### src/rtl/io_board_pkg.sv
// Shared constants for the board-side I/O bridge: seven-segment glyphs,
// double-dabble FSM states and port-index width.
package io_board_pkg;

    localparam int IDX_W = 2;

    typedef logic [IDX_W-1:0] port_idx_t;

    typedef enum logic [1:0] {
        ST_LOAD,
        ST_SHIFT,
        ST_STORE
    } dd_state_e;

    localparam logic [6:0] SEG_BLANK = 7'h7F;
    localparam logic [6:0] SEG_DASH  = 7'h3F;

    // Entry 0 is the rightmost element: SEG_DIGIT[d] is the glyph for d.
    localparam logic [9:0][6:0] SEG_DIGIT = {
        7'h10, 7'h00, 7'h78, 7'h02, 7'h12,
        7'h19, 7'h30, 7'h24, 7'h79, 7'h40
    };

    function automatic logic [6:0] seg_glyph(input logic [3:0] d);
        if (d > 4'd9) begin
            return SEG_BLANK;
        end
        return SEG_DIGIT[d];
    endfunction

    function automatic logic [3:0] dd_adjust(input logic [3:0] n);
        return (n >= 4'd5) ? n + 4'd3 : n;
    endfunction

endpackage

### src/rtl/io_debounce.sv
// Per-bit two-flop synchroniser followed by a counting debouncer;
// the stable value flips only after DEBOUNCE_CYCLES consecutive mismatches.
module io_debounce #(
    parameter int               WIDTH           = 1,
    parameter int               DEBOUNCE_CYCLES = 50000,
    parameter logic [WIDTH-1:0] RESET_VAL       = '0
) (
    input  logic             clock,
    input  logic             reset,
    input  logic [WIDTH-1:0] din,
    output logic [WIDTH-1:0] dout
);

    localparam int CNT_W = (DEBOUNCE_CYCLES > 2) ? $clog2(DEBOUNCE_CYCLES) : 1;
    localparam logic [CNT_W-1:0] CNT_MAX = CNT_W'(DEBOUNCE_CYCLES - 1);

    logic [WIDTH-1:0] sync1_q;
    logic [WIDTH-1:0] sync2_q;
    logic [WIDTH-1:0] stable_q;
    logic [WIDTH-1:0] stable_d;
    logic [CNT_W-1:0] cnt_q [WIDTH];
    logic [CNT_W-1:0] cnt_d [WIDTH];

    always_ff @(posedge clock or posedge reset) begin
        if (reset) begin
            sync1_q  <= RESET_VAL;
            sync2_q  <= RESET_VAL;
            stable_q <= RESET_VAL;
            for (int i = 0; i < WIDTH; i++) begin
                cnt_q[i] <= '0;
            end
        end else begin
            sync1_q  <= din;
            sync2_q  <= sync1_q;
            stable_q <= stable_d;
            for (int i = 0; i < WIDTH; i++) begin
                cnt_q[i] <= cnt_d[i];
            end
        end
    end

    always_comb begin
        stable_d = stable_q;
        for (int i = 0; i < WIDTH; i++) begin
            cnt_d[i] = '0;
            if (sync2_q[i] != stable_q[i]) begin
                if (cnt_q[i] == CNT_MAX) begin
                    stable_d[i] = ~stable_q[i];
                end else begin
                    cnt_d[i] = cnt_q[i] + 1'b1;
                end
            end
        end
    end

    assign dout = stable_q;

endmodule

### src/rtl/io_board_bridge.sv
// Board side of the CPU I/O ports: debounced switches/keys in, and a
// round-robin double-dabble converter driving six seven-segment displays.
module io_board_bridge
    import io_board_pkg::*;
#(
    parameter int DEBOUNCE_CYCLES = 50000,
    parameter int NUM_SW          = 10
) (
    input  logic              clock,
    input  logic              reset,
    input  logic [NUM_SW-1:0] sw,
    input  logic [3:1]        key,
    input  logic [31:0]       out_port0,
    input  logic [31:0]       out_port1,
    input  logic [31:0]       out_port2,
    output logic [31:0]       in_port0,
    output logic [31:0]       in_port1,
    output logic [31:0]       in_port2,
    output logic [6:0]        hex0,
    output logic [6:0]        hex1,
    output logic [6:0]        hex2,
    output logic [6:0]        hex3,
    output logic [6:0]        hex4,
    output logic [6:0]        hex5
);

    logic [NUM_SW-1:0] sw_stable;
    logic [2:0]        key_stable;

    io_debounce #(
        .WIDTH          (NUM_SW),
        .DEBOUNCE_CYCLES(DEBOUNCE_CYCLES),
        .RESET_VAL      ({NUM_SW{1'b0}})
    ) u_sw_db (
        .clock(clock),
        .reset(reset),
        .din  (sw),
        .dout (sw_stable)
    );

    io_debounce #(
        .WIDTH          (3),
        .DEBOUNCE_CYCLES(DEBOUNCE_CYCLES),
        .RESET_VAL      (3'b111)
    ) u_key_db (
        .clock(clock),
        .reset(reset),
        .din  (key),
        .dout (key_stable)
    );

    // Stable registers feed the ports directly; keys report 1 = pressed.
    assign in_port0 = {27'b0, sw_stable[4:0]};
    assign in_port1 = {27'b0, sw_stable[9:5]};
    assign in_port2 = {29'b0, ~key_stable};

    dd_state_e state_q, state_d;
    port_idx_t idx_q, idx_d;
    logic [6:0] val_q, val_d;
    logic       ovf_q, ovf_d;
    logic [7:0] bcd_q, bcd_d;
    logic [2:0] cnt_q, cnt_d;
    logic [6:0] hex_q [6];
    logic [6:0] hex_d [6];

    logic [31:0] port_word;
    logic [6:0]  tens_seg;
    logic [6:0]  units_seg;

    always_ff @(posedge clock or posedge reset) begin
        if (reset) begin
            state_q <= ST_LOAD;
            idx_q   <= '0;
            val_q   <= '0;
            ovf_q   <= 1'b0;
            bcd_q   <= '0;
            cnt_q   <= '0;
            for (int i = 0; i < 6; i++) begin
                hex_q[i] <= SEG_BLANK;
            end
        end else begin
            state_q <= state_d;
            idx_q   <= idx_d;
            val_q   <= val_d;
            ovf_q   <= ovf_d;
            bcd_q   <= bcd_d;
            cnt_q   <= cnt_d;
            for (int i = 0; i < 6; i++) begin
                hex_q[i] <= hex_d[i];
            end
        end
    end

    always_comb begin
        port_word = out_port0;
        unique case (idx_q)
            2'd1:    port_word = out_port1;
            2'd2:    port_word = out_port2;
            default: port_word = out_port0;
        endcase
    end

    always_comb begin
        tens_seg  = seg_glyph(bcd_q[7:4]);
        units_seg = seg_glyph(bcd_q[3:0]);
        if (ovf_q) begin
            tens_seg  = SEG_DASH;
            units_seg = SEG_DASH;
        end else if (bcd_q[7:4] == 4'd0) begin
            tens_seg = SEG_BLANK;
        end
    end

    always_comb begin
        state_d = state_q;
        idx_d   = idx_q;
        val_d   = val_q;
        ovf_d   = ovf_q;
        bcd_d   = bcd_q;
        cnt_d   = cnt_q;
        for (int i = 0; i < 6; i++) begin
            hex_d[i] = hex_q[i];
        end
        unique case (state_q)
            ST_LOAD: begin
                val_d   = port_word[6:0];
                ovf_d   = port_word > 32'd99;
                bcd_d   = '0;
                cnt_d   = '0;
                state_d = ST_SHIFT;
            end
            ST_SHIFT: begin
                {bcd_d, val_d} = {dd_adjust(bcd_q[7:4]),
                                  dd_adjust(bcd_q[3:0]),
                                  val_q} << 1;
                cnt_d = cnt_q + 3'd1;
                if (cnt_q == 3'd6) begin
                    state_d = ST_STORE;
                end
            end
            ST_STORE: begin
                unique case (idx_q)
                    2'd1: begin
                        hex_d[2] = units_seg;
                        hex_d[3] = tens_seg;
                    end
                    2'd2: begin
                        hex_d[4] = units_seg;
                        hex_d[5] = tens_seg;
                    end
                    default: begin
                        hex_d[0] = units_seg;
                        hex_d[1] = tens_seg;
                    end
                endcase
                idx_d   = (idx_q == 2'd2) ? 2'd0 : idx_q + 2'd1;
                state_d = ST_LOAD;
            end
            default: state_d = ST_LOAD;
        endcase
    end

    assign hex0 = hex_q[0];
    assign hex1 = hex_q[1];
    assign hex2 = hex_q[2];
    assign hex3 = hex_q[3];
    assign hex4 = hex_q[4];
    assign hex5 = hex_q[5];

endmodule

### config.mk
export PLATFORM = asap7
export DESIGN_NAME = io_board_bridge
export DESIGN_NICKNAME = d
export VERILOG_FILES = /design/src/rtl/io_board_pkg.sv /design/src/rtl/io_debounce.sv /design/src/rtl/io_board_bridge.sv
export SDC_FILE = /design/constraint.sdc
export NUM_CORES = 1
export LEC_CHECK = 0
export ABC_CLOCK_PERIOD_IN_PS = 3070
export BUFFER_PORTS_ARGS = -buffer_cell BUFx2_ASAP7_75t_R
export CORE_UTILIZATION = 24
export CORNER = WC
export CTS_CLUSTER_DIAMETER = 20
export DETAILED_ROUTE_END_ITERATION = 10
export PLACE_DENSITY = 0.44
export SLEW_MARGIN = 10
export SYNTH_ARGS = -nofsm -noshare
export SYNTH_HDL_FRONTEND = slang
export SYNTH_SLANG_ARGS = --single-unit
### constraint.sdc
# times in ps, capacitances in fF
create_clock -name clock -period 3070 [get_ports clock]
set_input_delay 307 -clock clock [delete_from_list [all_inputs] [get_ports clock]]
set_output_delay 307 -clock clock [all_outputs]
set_load 2 [all_outputs]
Word-level counts from Yosys, hierarchy flattened. Memories as Yosys holds them, arrays and structs flattened. Cells that the tools add are included.

Memory bits (writable): 0. Output and inout port bits: 138. Input port bits: 111. Memory bits (read-only): 224. Word-level logic and storage cells: 181. Flip-flop bits (word level): 312. Bits in latches: 0. Memories: 2.

Bitwise logic cells: 15. $lt $le $gt $ge: 7. Multiplexer cells: 46. Eq/ne operators: 32. $mul: 0. Divide/modulo/power cells: 0. Shift-type cells: 0. Reduce and logical (&&, ||, !) cells: 20. Add/sub/neg operators: 17.

Memories: (name not given) (depth 16, width 7, rd ports 1, clocked after memory_dff 0, wr ports 0, line io_board_pkg.sv:28) `return SEG_DIGIT[d];`; (name not given) (depth 16, width 7, rd ports 1, clocked after memory_dff 0, wr ports 0, line io_board_pkg.sv:28).

Operators by type and width (number): two-way mux 16 bit (26); adder 16 x 1 -> 16 bit (second input constant) (13); == test 16 bit (second input constant) (13); case mux 32 bit (2 select lines) (1); two-way mux 7 bit (9); greater-than comparator 32 x 7 -> 1 bit (second input constant) (1); AND reduction 2 bit (16); case mux 8 bit (2 select lines) (1); NOT 1 bit (14); case mux 7 bit (2 select lines) (1); inequality test 1 bit (13); < comparator 4 x 5 -> 1 bit (second input constant) (2); greater-or-equal comparator 4 x 3 -> 1 bit (second input constant) (2); greater-than comparator 4 bit (second input constant) (2); case mux 3 bit (2 select lines) (1); adder 4 x 2 -> 4 bit (second input constant) (1); == test 2 x 1 -> 1 bit (second input constant) (2); == test 2 bit (second input constant) (2); zero test 4 bit (1); two-way mux 2 bit (2); two-way mux 4 bit (1); case mux 2 bit (2 select lines) (1); adder 3 x 1 -> 3 bit (second input constant) (1); adder 3 x 2 -> 3 bit (second input constant) (1); other kinds (9) (10).

Longest topological paths before layout. Gate-level depths: netlist of run 1.

Depth in word-level cells: 5. Mapped depth: 7.

By module. From an unflattened synthesis of run 1, not the netlist that was laid out.

Cells, all modules: 1671. Area, all modules: 242.334 µm².

Modules (own cells, without submodules): io_debounce at u_sw_db (cells each 881, instances 1, area an instance 137.198 µm²); io_board_bridge (cells each 523, instances 1, area an instance 63.583 µm²); io_debounce at u_key_db (cells each 267, instances 1, area an instance 41.553 µm²).

Worst setup path after synthesis of run 1. OpenSTA, ideal clock, no wires.

Kind: input port to flip-flop. Start point: input port out_port0[18]. End point: register ovf_q. Stages on the path: 5. Arrival: 582.3 ps. Slack: 2475.1 ps. Library setup time: 12.6 ps. Cell sequence: OR4x1 OR5x1 OR5x1 AO22x1 OA31x2.

Cells in the longest elaborated chain, start to end: 2.

RTL lines: from (decl) (line io_board_bridge.sv:13) `input logic [31:0] out_port0,`; case mux 32 bit (2 select lines) (line io_board_bridge.sv:96) `unique case (idx_q)`; greater-than comparator 32 x 7 -> 1 bit (line io_board_bridge.sv:127) `ovf_d = port_word > 32'd99;`; to (signal assigned) (line io_board_bridge.sv:85) `ovf_q <= ovf_d;`; to (decl) (line io_board_bridge.sv:60) `logic ovf_q, ovf_d;`.

Every way passes these cells. A chain may end at the register's enable or synchronous reset.

Final worst setup path of run 1.
Start point: register state_q[1]. End point: register hex_q, in the netlist hex5[6].

Cells in the longest elaborated chain, start to end: 2.

RTL lines: from (decl) (line io_board_bridge.sv:57) `dd_state_e state_q, state_d;`; from (signal assigned) (line io_board_bridge.sv:82) `state_q <= state_d;`; == test 2 bit (line io_board_bridge.sv:124) `unique case (state_q)`; AND reduction 2 bit (no source line); to (signal, indexed assignment) (line io_board_bridge.sv:89) `hex_q[i] <= hex_d[i];`; to (decl) (line io_board_bridge.sv:63) `logic [6:0] hex_q [6];`.

Every way passes these cells.

==> results of run 1 <==
[routing by layer]
| metal | vias up | wire, µm |
|---|---|---|
| M2 | 8745 | 1930 |
| M4 | 149 | 377 |
| M1 | 5699 | - |
| M7 | - | 0 |
| M3 | 599 | 2210 |
| M5 | 2 | 171 |
| M6 | 0 | 0 |
[through the flow]
step	cells	area [µm²]	total power, W	setup slack (ps)	hold slack, ps
floorplan	1942	246	0.0000772	735	67.2
global placement	2281	258	0.0000786	2382	68.6
detailed placement	2281	258	0.0000787	2381	68.0
CTS	2318	267	0.000155	2429	63.8
global route	2318	267	0.000159	2400	64.5
finish	2318	267	0.000153	2429	62.4
[cells by family (layout without fill, tap and decap cells)]
logic type | Yosys count | count (layout)
AO/OA/AOI/OAI | 196 | 196
XOR/XNOR | 60 | 60
buffers and inverters | 282 | 372
flip-flops | 312 | 312
other | 2 | 395
AND/OR/NAND/NOR | 697 | 697
[registers in the layout (all words and copies together) (netlist names), 8 cells and up]
| signal | flops |
|---|---|
| u_key_db.cnt_q | 48 |
| bcd_q | 8 |
| u_sw_db.dout | 10 |
| u_sw_db.sync1_q | 10 |
| u_sw_db.cnt_q | 160 |
| u_sw_db.sync2_q | 10 |
[cells in the mapped netlist, drive strengths merged]
cell | number | share of area
AND2 | 78 | 0.030
AND3 | 165 | 0.063
AND4 | 35 | 0.016
AND5 | 1 | 0.00051
AO21 | 47 | 0.018
AO22 | 6 | 0.0034
AO221 | 1 | 0.00064
AO32 | 2 | 0.0010
AO33 | 1 | 0.00064
AOI21 | 20 | 0.010
BUF | 121 | 0.039
DFFASRHQN | 312 | 0.52
INV | 161 | 0.031
NAND2 | 159 | 0.061
NOR2 | 35 | 0.013
NOR3 | 2 | 0.0014
OA21 | 46 | 0.021
OA211 | 25 | 0.013
OA222 | 1 | 0.00076
OA31 | 1 | 0.00096
OAI21 | 43 | 0.022
OAI22 | 3 | 0.0019
OR2 | 56 | 0.021
OR3 | 71 | 0.027
OR4 | 56 | 0.025
OR5 | 39 | 0.020
TIEHI | 1 | 0.00019
TIELO | 1 | 0.00019
XNOR2 | 15 | 0.011
XOR2 | 45 | 0.032
[critical path, stage by stage (launching register included)]
cell         delay [ps]
DFFASRHQNx1          80
BUFx2                87
INVx1               121
AND2x2              108
NAND2x1             114
AND2x2               59
AO21x1               25
[final timing paths]
check	end	startpoint	slack, ps
min in group asynchronous	u_key_db.cnt_q[18]$_DFF_PP0_	reset	213
worst max-delay path	hex5[6]$_DFFE_PP1P_	state_q[1]$_DFFE_PP0P_	2429
worst max register to register	hex5[6]$_DFFE_PP1P_	state_q[1]$_DFFE_PP0P_	2429
worst min register to register	u_sw_db.sync2_q[3]$_DFF_PP0_	u_sw_db.sync1_q[3]$_DFF_PP0_	62
worst min-delay path	u_sw_db.sync2_q[3]$_DFF_PP0_	u_sw_db.sync1_q[3]$_DFF_PP0_	62
max in group asynchronous	hex4[1]$_DFFE_PP1P_	reset	2506
[layout by cell type (no fill, tap or decap), types with 2 or more instances in the layout]
| cell type | n |
|---|---|
| OAI22x1 | 3 |
| OR2x2 | 56 |
| NOR2x1 | 35 |
| BUFx5 | 4 |
| AOI21x1 | 20 |
| OR4x2 | 2 |
| OR4x1 | 54 |
| DFFASRHQNx1 | 312 |
| AND3x1 | 163 |
| AND3x2 | 2 |
| OR5x1 | 37 |
| OAI21x1 | 43 |
| TIEHIx1 | 312 |
| NOR3x1 | 2 |
| BUFx8 | 5 |
| OA211x2 | 25 |
| AO32x1 | 2 |
| XNOR2x1 | 2 |
| TIELOx1 | 83 |
| BUFx2 | 173 |
| OR5x2 | 2 |
| AND2x2 | 78 |
| AO22x1 | 6 |
| OR3x1 | 71 |
| OA21x2 | 46 |
| AO21x1 | 47 |
| INVx1 | 160 |
| BUFx10 | 3 |
| NAND2x1 | 159 |
| INVx4 | 4 |
| INVx3 | 4 |
| XNOR2x2 | 13 |
| BUFx16f | 18 |
| AND4x1 | 35 |
| XOR2x2 | 45 |
[cell type report]
| cell class | count | area, µm² |
|---|---|---|
| Timing Repair Buffer | 174 | 12.9 |
| Clock buffer | 30 | 7.55 |
| Multi-Input combinational cell | 953 | 94.6 |
| Tap cell | 286 | 8.34 |
| Tie cell | 395 | 17.3 |
| Sequential cell | 312 | 118 |
| Clock inverter | 7 | 0.554 |
| Fill cell | 4386 | 682 |
| Inverter | 161 | 7.09 |
[report_power, final]
group	internal (W)	switching (W)
sequential	0.0000608	0.00000189
combinational	0.00000452	0.00000788
clock	0.0000407	0.0000344
total	0.000106	0.0000442
==> impl_metrics.yaml, run 1 <==
sta:
  setup_tns_ps: 0
  slew_viol_final: 0
  max_freq_mhz: 1560
  worst_pin_slew_ps: 208
  skew_ps: 12.8
  min_period_ps: 641
  fin_crit_sh: 0.209
  slew_headroom: 0.350
  rsz0062_at_grt: "false"
  finalSetupViolCount: 0
  hold_viol_final: 0
synth:
  synth-seq-cells: 312
  ys_seq_area_frac: 0.517
  synth_fa_ha_area_frac: 0
  synth_area_per_cell_um2: 0.148
  synth_area_um2: 229
  synth_warnings: 1
  yosys.area_share.simple: 0.278
  synth_xor_area_frac: 0.0422
  synth_compound_area_frac: 0.0927
  synth_comb_area_leader: "simple AND/OR/NAND/NOR gates"
  synthCells: 1549
  synth_cell_types: 34
setup_path:
  required_ps: 3167
  worst_ep_arrival_time_ps: 737
  end_kind: "register"
  critPathKind: "register to register"
  cp_max_fo: 23
  startpoint_type: "register"
  reg2regPathDepth: 6
floorplanning:
  num_rows: 114
  fp.dieH_um: 32.9
  ios: 249
  initial_core_util: 0.241
  die_w_um: 32.9
  coreArea_um2: 949
  die_area_mm2: 0.00108
place:
  dp_hpwl_mm: 3.40
  place_congestion: 0.549
  io_buffers: 165
global_route:
  grt_pass1_wl_mm: 7.43
  grt_util_all_layers: 0.0515
  grt_max_degree: 72
  m2_usage: 0.121
  use_m3: 0.101
  grtUsagem4: 0.0196
  grt-busiest-layer: "M2"
  grt_overflow: 0
  grt_pass1_vias: 14193
routing:
  drcViolationCount: 0
  ant_nets: 0
  routed_wl_mm: 4.69
  vias: 15194
  first_iter_violations: 322
  routed_via_density: 6.55
  dr.pass1.iters: 4
  avgRoutedWirePerCell_um: 2.02
clock_network:
  insertion_delay_ps: 131
  htreeDepth: 1
  cts_hold_buffers: 0
  cts.sinks: 312
  cts_setup_buffers: 0
  cts_resized: 0
  cts_tree: "built"
  cts.clk_slew.worst_paths_ps: 23
  cts_root_buf: "BUFx8"
  cts_buffer_depth: 3
  cts_buffers: 21
hold_path:
  hold_path_class: "register to register"
  whs_path_depth: 1
finish:
  n_antenna_cell: 0
  fin_util: 0.281
  final_nets: 2129
  area_delta_synth_final_pct: 16.5
  drive_above_1_share: 0.238
pwr:
  p_per_area_mw_per_mm2: 573
  p_leak_nw: 2590
  peakVddDrop_v: 0.000272
run_status:
  outcome: "completed"
flow_run:
  max_cap_violations: 0
Note: power is estimated with default switching activity, not from simulation.
==> inputs of run 2 (changes only) <==
--- a/config.mk
+++ b/config.mk
@@ -5,7 +5,7 @@
 export SDC_FILE = /design/constraint.sdc
 export NUM_CORES = 1
 export LEC_CHECK = 0
-export ABC_CLOCK_PERIOD_IN_PS = 3070
+export ABC_CLOCK_PERIOD_IN_PS = 670
 export BUFFER_PORTS_ARGS = -buffer_cell BUFx2_ASAP7_75t_R
 export CORE_UTILIZATION = 24
 export CORNER = WC
==> constraint.sdc (replaced) <==
# times in ps, capacitances in fF
create_clock -name clock -period 670 [get_ports clock]
set_input_delay 67 -clock clock [delete_from_list [all_inputs] [get_ports clock]]
set_output_delay 67 -clock clock [all_outputs]
set_load 2 [all_outputs]
==> run 2 against run 1 <==
  * Via count rose by 0.59%
  * Wire length decreased by 1.2%
  * Register-to-register slack worse by 2300 ps
  * Critical path depth shrank 1
  * Largest cell class unchanged
  * Largest power group unchanged
==> impl_metrics.yaml, run 2 (synthesis results as in run 1) <==
finish:
  n_antenna_cell: 0
  reg_top3: "u_sw_db.cnt_q: 160 flops, u_key_db.cnt_q: 48 flops"
  largest_reg_flops: 160
  nFillCells: 4358
  area_delta_synth_final_pct: 18.5
  multi_input_area_um2: 94.6
  drive_above_1_share: 0.255
  final_nets: 2172
  final_cell_area_um2: 271
  seqCellArea_um2: 118
  regMostFlops: "u_sw_db.cnt_q"
  final_cell_mix: "312 x DFFASRHQNx1, 312 x TIEHIx1, 214 x BUFx2"
setup_path:
  cp_max_fo: 6
  worst_r2r_endpoint: "u_sw_db.cnt_q[127]$_DFF_PP0_"
  critPathKind: "register to register"
  slowest_stage: "DFFASRHQNx1"
  crit_buf_inv: 0
  crit_chain: "OR5x2 -> OR5x2 -> OR5x1 -> OAI21x1 -> AND3x2"
  reg2regPathDepth: 5
  ff2ff_setup_slack_ps: 135
  cp_common_cell: "OR5x2"
  startpoint_type: "register"
  rr_startpoint: "u_sw_db.cnt_q[112]$_DFF_PP0_"
  cpPeakStageDelay_ps: 119
  end_kind: "register"
  required_ps: 769
  worst_ep_arrival_time_ps: 634
  critical_path.top_delay_family: "simple AND/OR/NAND/NOR gates"
clock_network:
  cts_resized: 0
  cts_buffers: 22
  cts.clk_slew.worst_paths_ps: 21
  cts_setup_buffers: 0
  cts_hold_buffers: 41
  cts_tree: "built"
  cts.sinks: 312
  cts_buffer_depth: 3
  htreeDepth: 1
  cts_root_buf: "BUFx8"
  insertion_delay_ps: 133
sta:
  fin_crit_sh: 0.798
  skew_ps: 12.8
  slew_headroom: 0.425
  slew_viol_final: 0
  holdWs_ps: 12.3
  max_freq_mhz: 1870
  hold_viol_final: 0
  min_period_ps: 535
  rsz0062_at_grt: "false"
  finalSetupViolCount: 0
  setup_tns_ps: 0
  worst_pin_slew_ps: 184
floorplanning:
  coreArea_um2: 949
  num_rows: 114
  die_area_mm2: 0.00108
  fp.dieH_um: 32.9
  ios: 249
  initial_core_util: 0.241
  die_w_um: 32.9
routing:
  drcViolationCount: 0
  routed_wl_mm: 4.64
  ant_nets: 0
  dr.pass1.iters: 4
  first_iter_violations: 371
  routed_via_density: 6.47
  wl_m2_mm: 1.94
  vias: 15284
  dr_wl_m3_mm: 2.16
  wl_m4_um: 384
  avgRoutedWirePerCell_um: 1.96
place:
  place_congestion: 0.549
  dpl_cell_area_um2: 259
  dp_hpwl_mm: 3.35
  io_buffers: 165
pwr:
  peakVddDrop_v: 0.00147
  swShare: 0.280
  power_frac_seq: 0.394
  p_sw_w: 0.000204
  p_leak_nw: 2660
  p_per_area_mw_per_mm2: 2690
  combPwrFrac: 0.085
  intPower_w: 0.000523
  clockPowerShare: 0.521
global_route:
  grt_pass1_wl_mm: 7.36
  grt_overflow: 0
  grt_util_all_layers: 0.0508
  grt_max_degree: 78
  grt_pass1_vias: 14447
hold_path:
  min_from: "sw[0]"
  whs_path_depth: 4
  hold_path_class: "primary input to register"
  worst_hold_path.endpoint: "u_sw_db.sync1_q[0]$_DFF_PP0_"
run_status:
  outcome: "completed"
flow_run:
  max_cap_violations: 0
run 2: cell type report:
type | instances | area share
flip-flops and latches | 312 | 0.436
multi-input cells | 953 | 0.349
tie cells | 395 | 0.0637
repair buffers | 216 | 0.0588
clock buffers | 36 | 0.0334
well taps | 286 | 0.0308
inverters | 161 | 0.0266
clock inverters | 4 | 0.00134
run 2: worst reg2reg max path, stage delays in order, from the launching register on:
cell and delay (ps):
DFFASRHQNx1 119, OR5x2 104, OR5x2 109, OR5x1 101, OAI21x1 25, AND3x2 43
run 2: worst max-delay path by stage:
stage               slack (ps)                    startpoint                      endpoint  cells past startpoint
floorplan                   91                         reset           hex0[0]$_DFFE_PP1P_                      1
global placement           141  u_sw_db.cnt_q[112]$_DFF_PP0_  u_sw_db.cnt_q[127]$_DFF_PP0_                      5
detailed placement         139  u_sw_db.cnt_q[112]$_DFF_PP0_  u_sw_db.cnt_q[127]$_DFF_PP0_                      5
CTS                        135  u_sw_db.cnt_q[112]$_DFF_PP0_  u_sw_db.cnt_q[127]$_DFF_PP0_                      5
global route               122  u_sw_db.cnt_q[112]$_DFF_PP0_  u_sw_db.cnt_q[127]$_DFF_PP0_                      5
finish                     135  u_sw_db.cnt_q[112]$_DFF_PP0_  u_sw_db.cnt_q[127]$_DFF_PP0_                      5
run 2: routing by layer:
layer / GRT usage / vias up
M7: 0 / -
M6: 0 / 0
M5: 0.0120 / 2
M4: 0.0193 / 139
M3: 0.0985 / 644
M2: 0.120 / 8712
M1: - / 5787
run 2: metrics by stage:
stage                     std cells  total power, W  utilization  setup slack, ps
after CTS                      2363        0.000741        0.286              135
after detailed placement       2282        0.000352        0.272              139
after floorplan                1942        0.000344            -             90.6
after global routing           2363        0.000760        0.286              122
after global placement         2282        0.000352        0.272              141
final                          2363        0.000730        0.286              135
run 2: power by group through the flow:
stage	Sequential, W	Clock (W)	Combinational [W]
final	0.000288	0.000380	0.0000619
after CTS	0.000288	0.000392	0.0000619
after floorplan	0.000292	0	0.0000516
after global routing	0.000288	0.000406	0.0000668
after detailed placement	0.000294	0	0.0000585
after global placement	0.000293	0	0.0000584
==> inputs of run 3 (changes only) <==
--- a/config.mk
+++ b/config.mk
@@ -5,13 +5,13 @@
 export SDC_FILE = /design/constraint.sdc
 export NUM_CORES = 1
 export LEC_CHECK = 0
-export ABC_CLOCK_PERIOD_IN_PS = 670
+export ABC_CLOCK_PERIOD_IN_PS = 470
 export BUFFER_PORTS_ARGS = -buffer_cell BUFx2_ASAP7_75t_R
 export CORE_UTILIZATION = 24
 export CORNER = WC
 export CTS_CLUSTER_DIAMETER = 20
 export DETAILED_ROUTE_END_ITERATION = 10
-export PLACE_DENSITY = 0.44
+export PLACE_DENSITY = 0.45
 export SLEW_MARGIN = 10
 export SYNTH_ARGS = -nofsm -noshare
 export SYNTH_HDL_FRONTEND = slang
==> constraint.sdc (replaced) <==
# times in ps, capacitances in fF
create_clock -name clock -period 470 [get_ports clock]
set_input_delay 47 -clock clock [delete_from_list [all_inputs] [get_ports clock]]
set_output_delay 47 -clock clock [all_outputs]
set_load 2 [all_outputs]
==> run 3 against run 2 <==
  * Global-route usage is 0.16 points higher
  * The flow now finishes with violations (setup timing)
  * Total power grew 41%
  * Register-to-register slack lost 140 ps
  * Combinational power up 66%
  * Clock power increased by 38%
  * Clock skew grew 1.9 ps
  * First-iteration DRC count increased by 23%
  * Count of clock-buffer cells in the layout down 3
  * Die area unchanged
  * Final cell count increased by 6.6%
  * Critical path depth did not move
  * Setup slack worse by 140 ps
==> impl_metrics.yaml, run 3 (synthesis results as in run 1) <==
run_status:
  outcome: "finished with violations"
  violations: "setup timing"
finish:
  regMostFlops: "u_sw_db.cnt_q"
  reg_top3: "u_sw_db.cnt_q: 160 flops, u_key_db.cnt_q: 48 flops"
  final_nets: 2330
  drive_above_1_share: 0.307
  layout_commonest_cell: "BUFx2"
  final_cell_area_um2: 283
  largest_reg_flops: 160
  area_delta_synth_final_pct: 23.6
  n_antenna_cell: 0
  nFillCells: 4476
  final_cell_mix: "361 x BUFx2, 312 x DFFASRHQNx1, 312 x TIEHIx1"
global_route:
  grt_overflow: 0
  grt_util_all_layers: 0.0524
  grt_pass1_vias: 15210
  grt_pass1_wl_mm: 7.62
  grt_max_degree: 44
setup_path:
  cp_max_fo: 4
  end_kind: "register"
  required_ps: 569
  critPathKind: "register to register"
  startpoint_type: "register"
  worst_ep_arrival_time_ps: 571
floorplanning:
  coreArea_um2: 949
  num_rows: 114
  die_w_um: 32.9
  initial_core_util: 0.241
  die_area_mm2: 0.00108
  ios: 249
  fp.dieH_um: 32.9
clock_network:
  cts_tree: "built"
  cts.clk_slew.worst_paths_ps: 27
  insertion_delay_ps: 135
  cts_root_buf: "BUFx8"
  htreeDepth: 1
  cts.sinks: 312
  cts_buffer_depth: 3
  cts_buffers: 22
sta:
  max_freq_mhz: 2120
  finalWorstSetupSlack_ps: -1.24
  skew_ps: 14.8
  slew_headroom: 0.385
  setup_tns_ps: -1.67
  slew_viol_final: 0
  rsz0062_at_grt: "true"
  min_period_ps: 471
  finalSetupViolCount: 2
  worst_pin_slew_ps: 197
  hold_viol_final: 0
  fin_crit_sh: 1.00
  holdWs_ps: 9.90
pwr:
  p_leak_nw: 2890
  p_per_area_mw_per_mm2: 3650
  peakVddDrop_v: 0.00222
place:
  place_congestion: 0.559
  dpl_cell_area_um2: 269
  io_buffers: 165
  dp_slack_ps: -0.118
  dp_hpwl_mm: 3.52
routing:
  vias: 15866
  first_iter_violations: 457
  drcViolationCount: 0
  avgRoutedWirePerCell_um: 1.90
  ant_nets: 0
  routed_via_density: 6.30
  dr.pass1.iters: 4
  routed_wl_mm: 4.79
hold_path:
  hold_path_class: "primary input to register"
flow_run:
  max_cap_violations: 0
==> run 3: cell types whose count changed in the layout (fill, tap and decap cells not counted), sizes merged <==
cell,previous run,this run
CKINVDC,0,1
BUF,252,407
INV,165,166
==> run 3: worst max-delay path, stage by stage, from the launching register on <==
cell and delay, ps:
DFFASRHQNx1 93, OR5x2 92, OR5x2 91, OR5x1 97, OAI21x1 25, AND3x2 43
==> run 3: where the power goes <==
group / switching [W] / internal [W] / leakage [nW]
sequential: 0.00000617 / 0.000397 / 647
combinational: 0.0000613 / 0.0000397 / 2060
clock: 0.000230 / 0.000294 / 186
==> run 3: what timing repair did <==
item                                   CTS  global route
setup endpoints to repair                2             7
setup buffers                            0             3
endpoints found under the hold margin   65             0
pin swaps                                0             8
gates cloned                             0             0
hold buffers                            59             0
==> run 3: final cells by class <==
| type | instances | area, µm² | share of cell area |
|---|---|---|---|
| clock buffer | 33 | 8.37 | 0.0296 |
| clock inverter | 6 | 0.525 | 0.00186 |
| inverter | 161 | 7.41 | 0.0262 |
| multi-input combinational | 953 | 94.6 | 0.334 |
| sequential | 312 | 118 | 0.418 |
| tap | 286 | 8.34 | 0.0295 |
| tie | 395 | 17.3 | 0.0611 |
| timing repair buffer | 374 | 28.0 | 0.0991 |
==> run 3: per-stage QoR <==
step / cells / utilization / total power [W]
2_1_floorplan: 1942 / - / 0.000489
3_3_place_gp: 2419 / 0.284 / 0.000508
3_5_place_dp: 2419 / 0.284 / 0.000509
4_1_cts: 2517 / 0.298 / 0.00105
5_1_grt: 2520 / 0.298 / 0.00107
6_report: 2520 / 0.298 / 0.00103
==> run 3: worst paths after layout <==
| check | slack, ps | endpoint | start | depth (start not counted) |
|---|---|---|---|---|
| setup / recovery | -1 | u_sw_db.cnt_q[127]$_DFF_PP0_ | u_sw_db.cnt_q[116]$_DFF_PP0_ | 5 |
| hold / removal | 10 | val_q[0]$_DFFE_PP0P_ | out_port2[0] | 6 |
| setup reg to reg | -1 | u_sw_db.cnt_q[127]$_DFF_PP0_ | u_sw_db.cnt_q[116]$_DFF_PP0_ | 5 |
| hold reg to reg | 67 | u_key_db.sync2_q[2]$_DFF_PP1_ | u_key_db.sync1_q[2]$_DFF_PP1_ | 1 |
| max in group asynchronous | 265 | u_sw_db.cnt_q[3]$_DFF_PP0_ | reset | 7 |
| min in group asynchronous | 28 | u_sw_db.cnt_q[91]$_DFF_PP0_ | reset | 5 |
==> run 3: layer usage <==
| metal | global-route usage | vias up | part of all wire | wire length, µm |
|---|---|---|---|---|
| M4 | 0.0206 | 145 | 0.082 | 394 |
| M3 | 0.105 | 628 | 0.48 | 2280 |
| M2 | 0.119 | 8991 | 0.40 | 1930 |
| M6 | 0 | 0 | 0 | 0 |
| M1 | - | 6100 | - | - |
| M5 | 0.0124 | 2 | 0.039 | 185 |
| M7 | 0 | - | 0 | 0 |
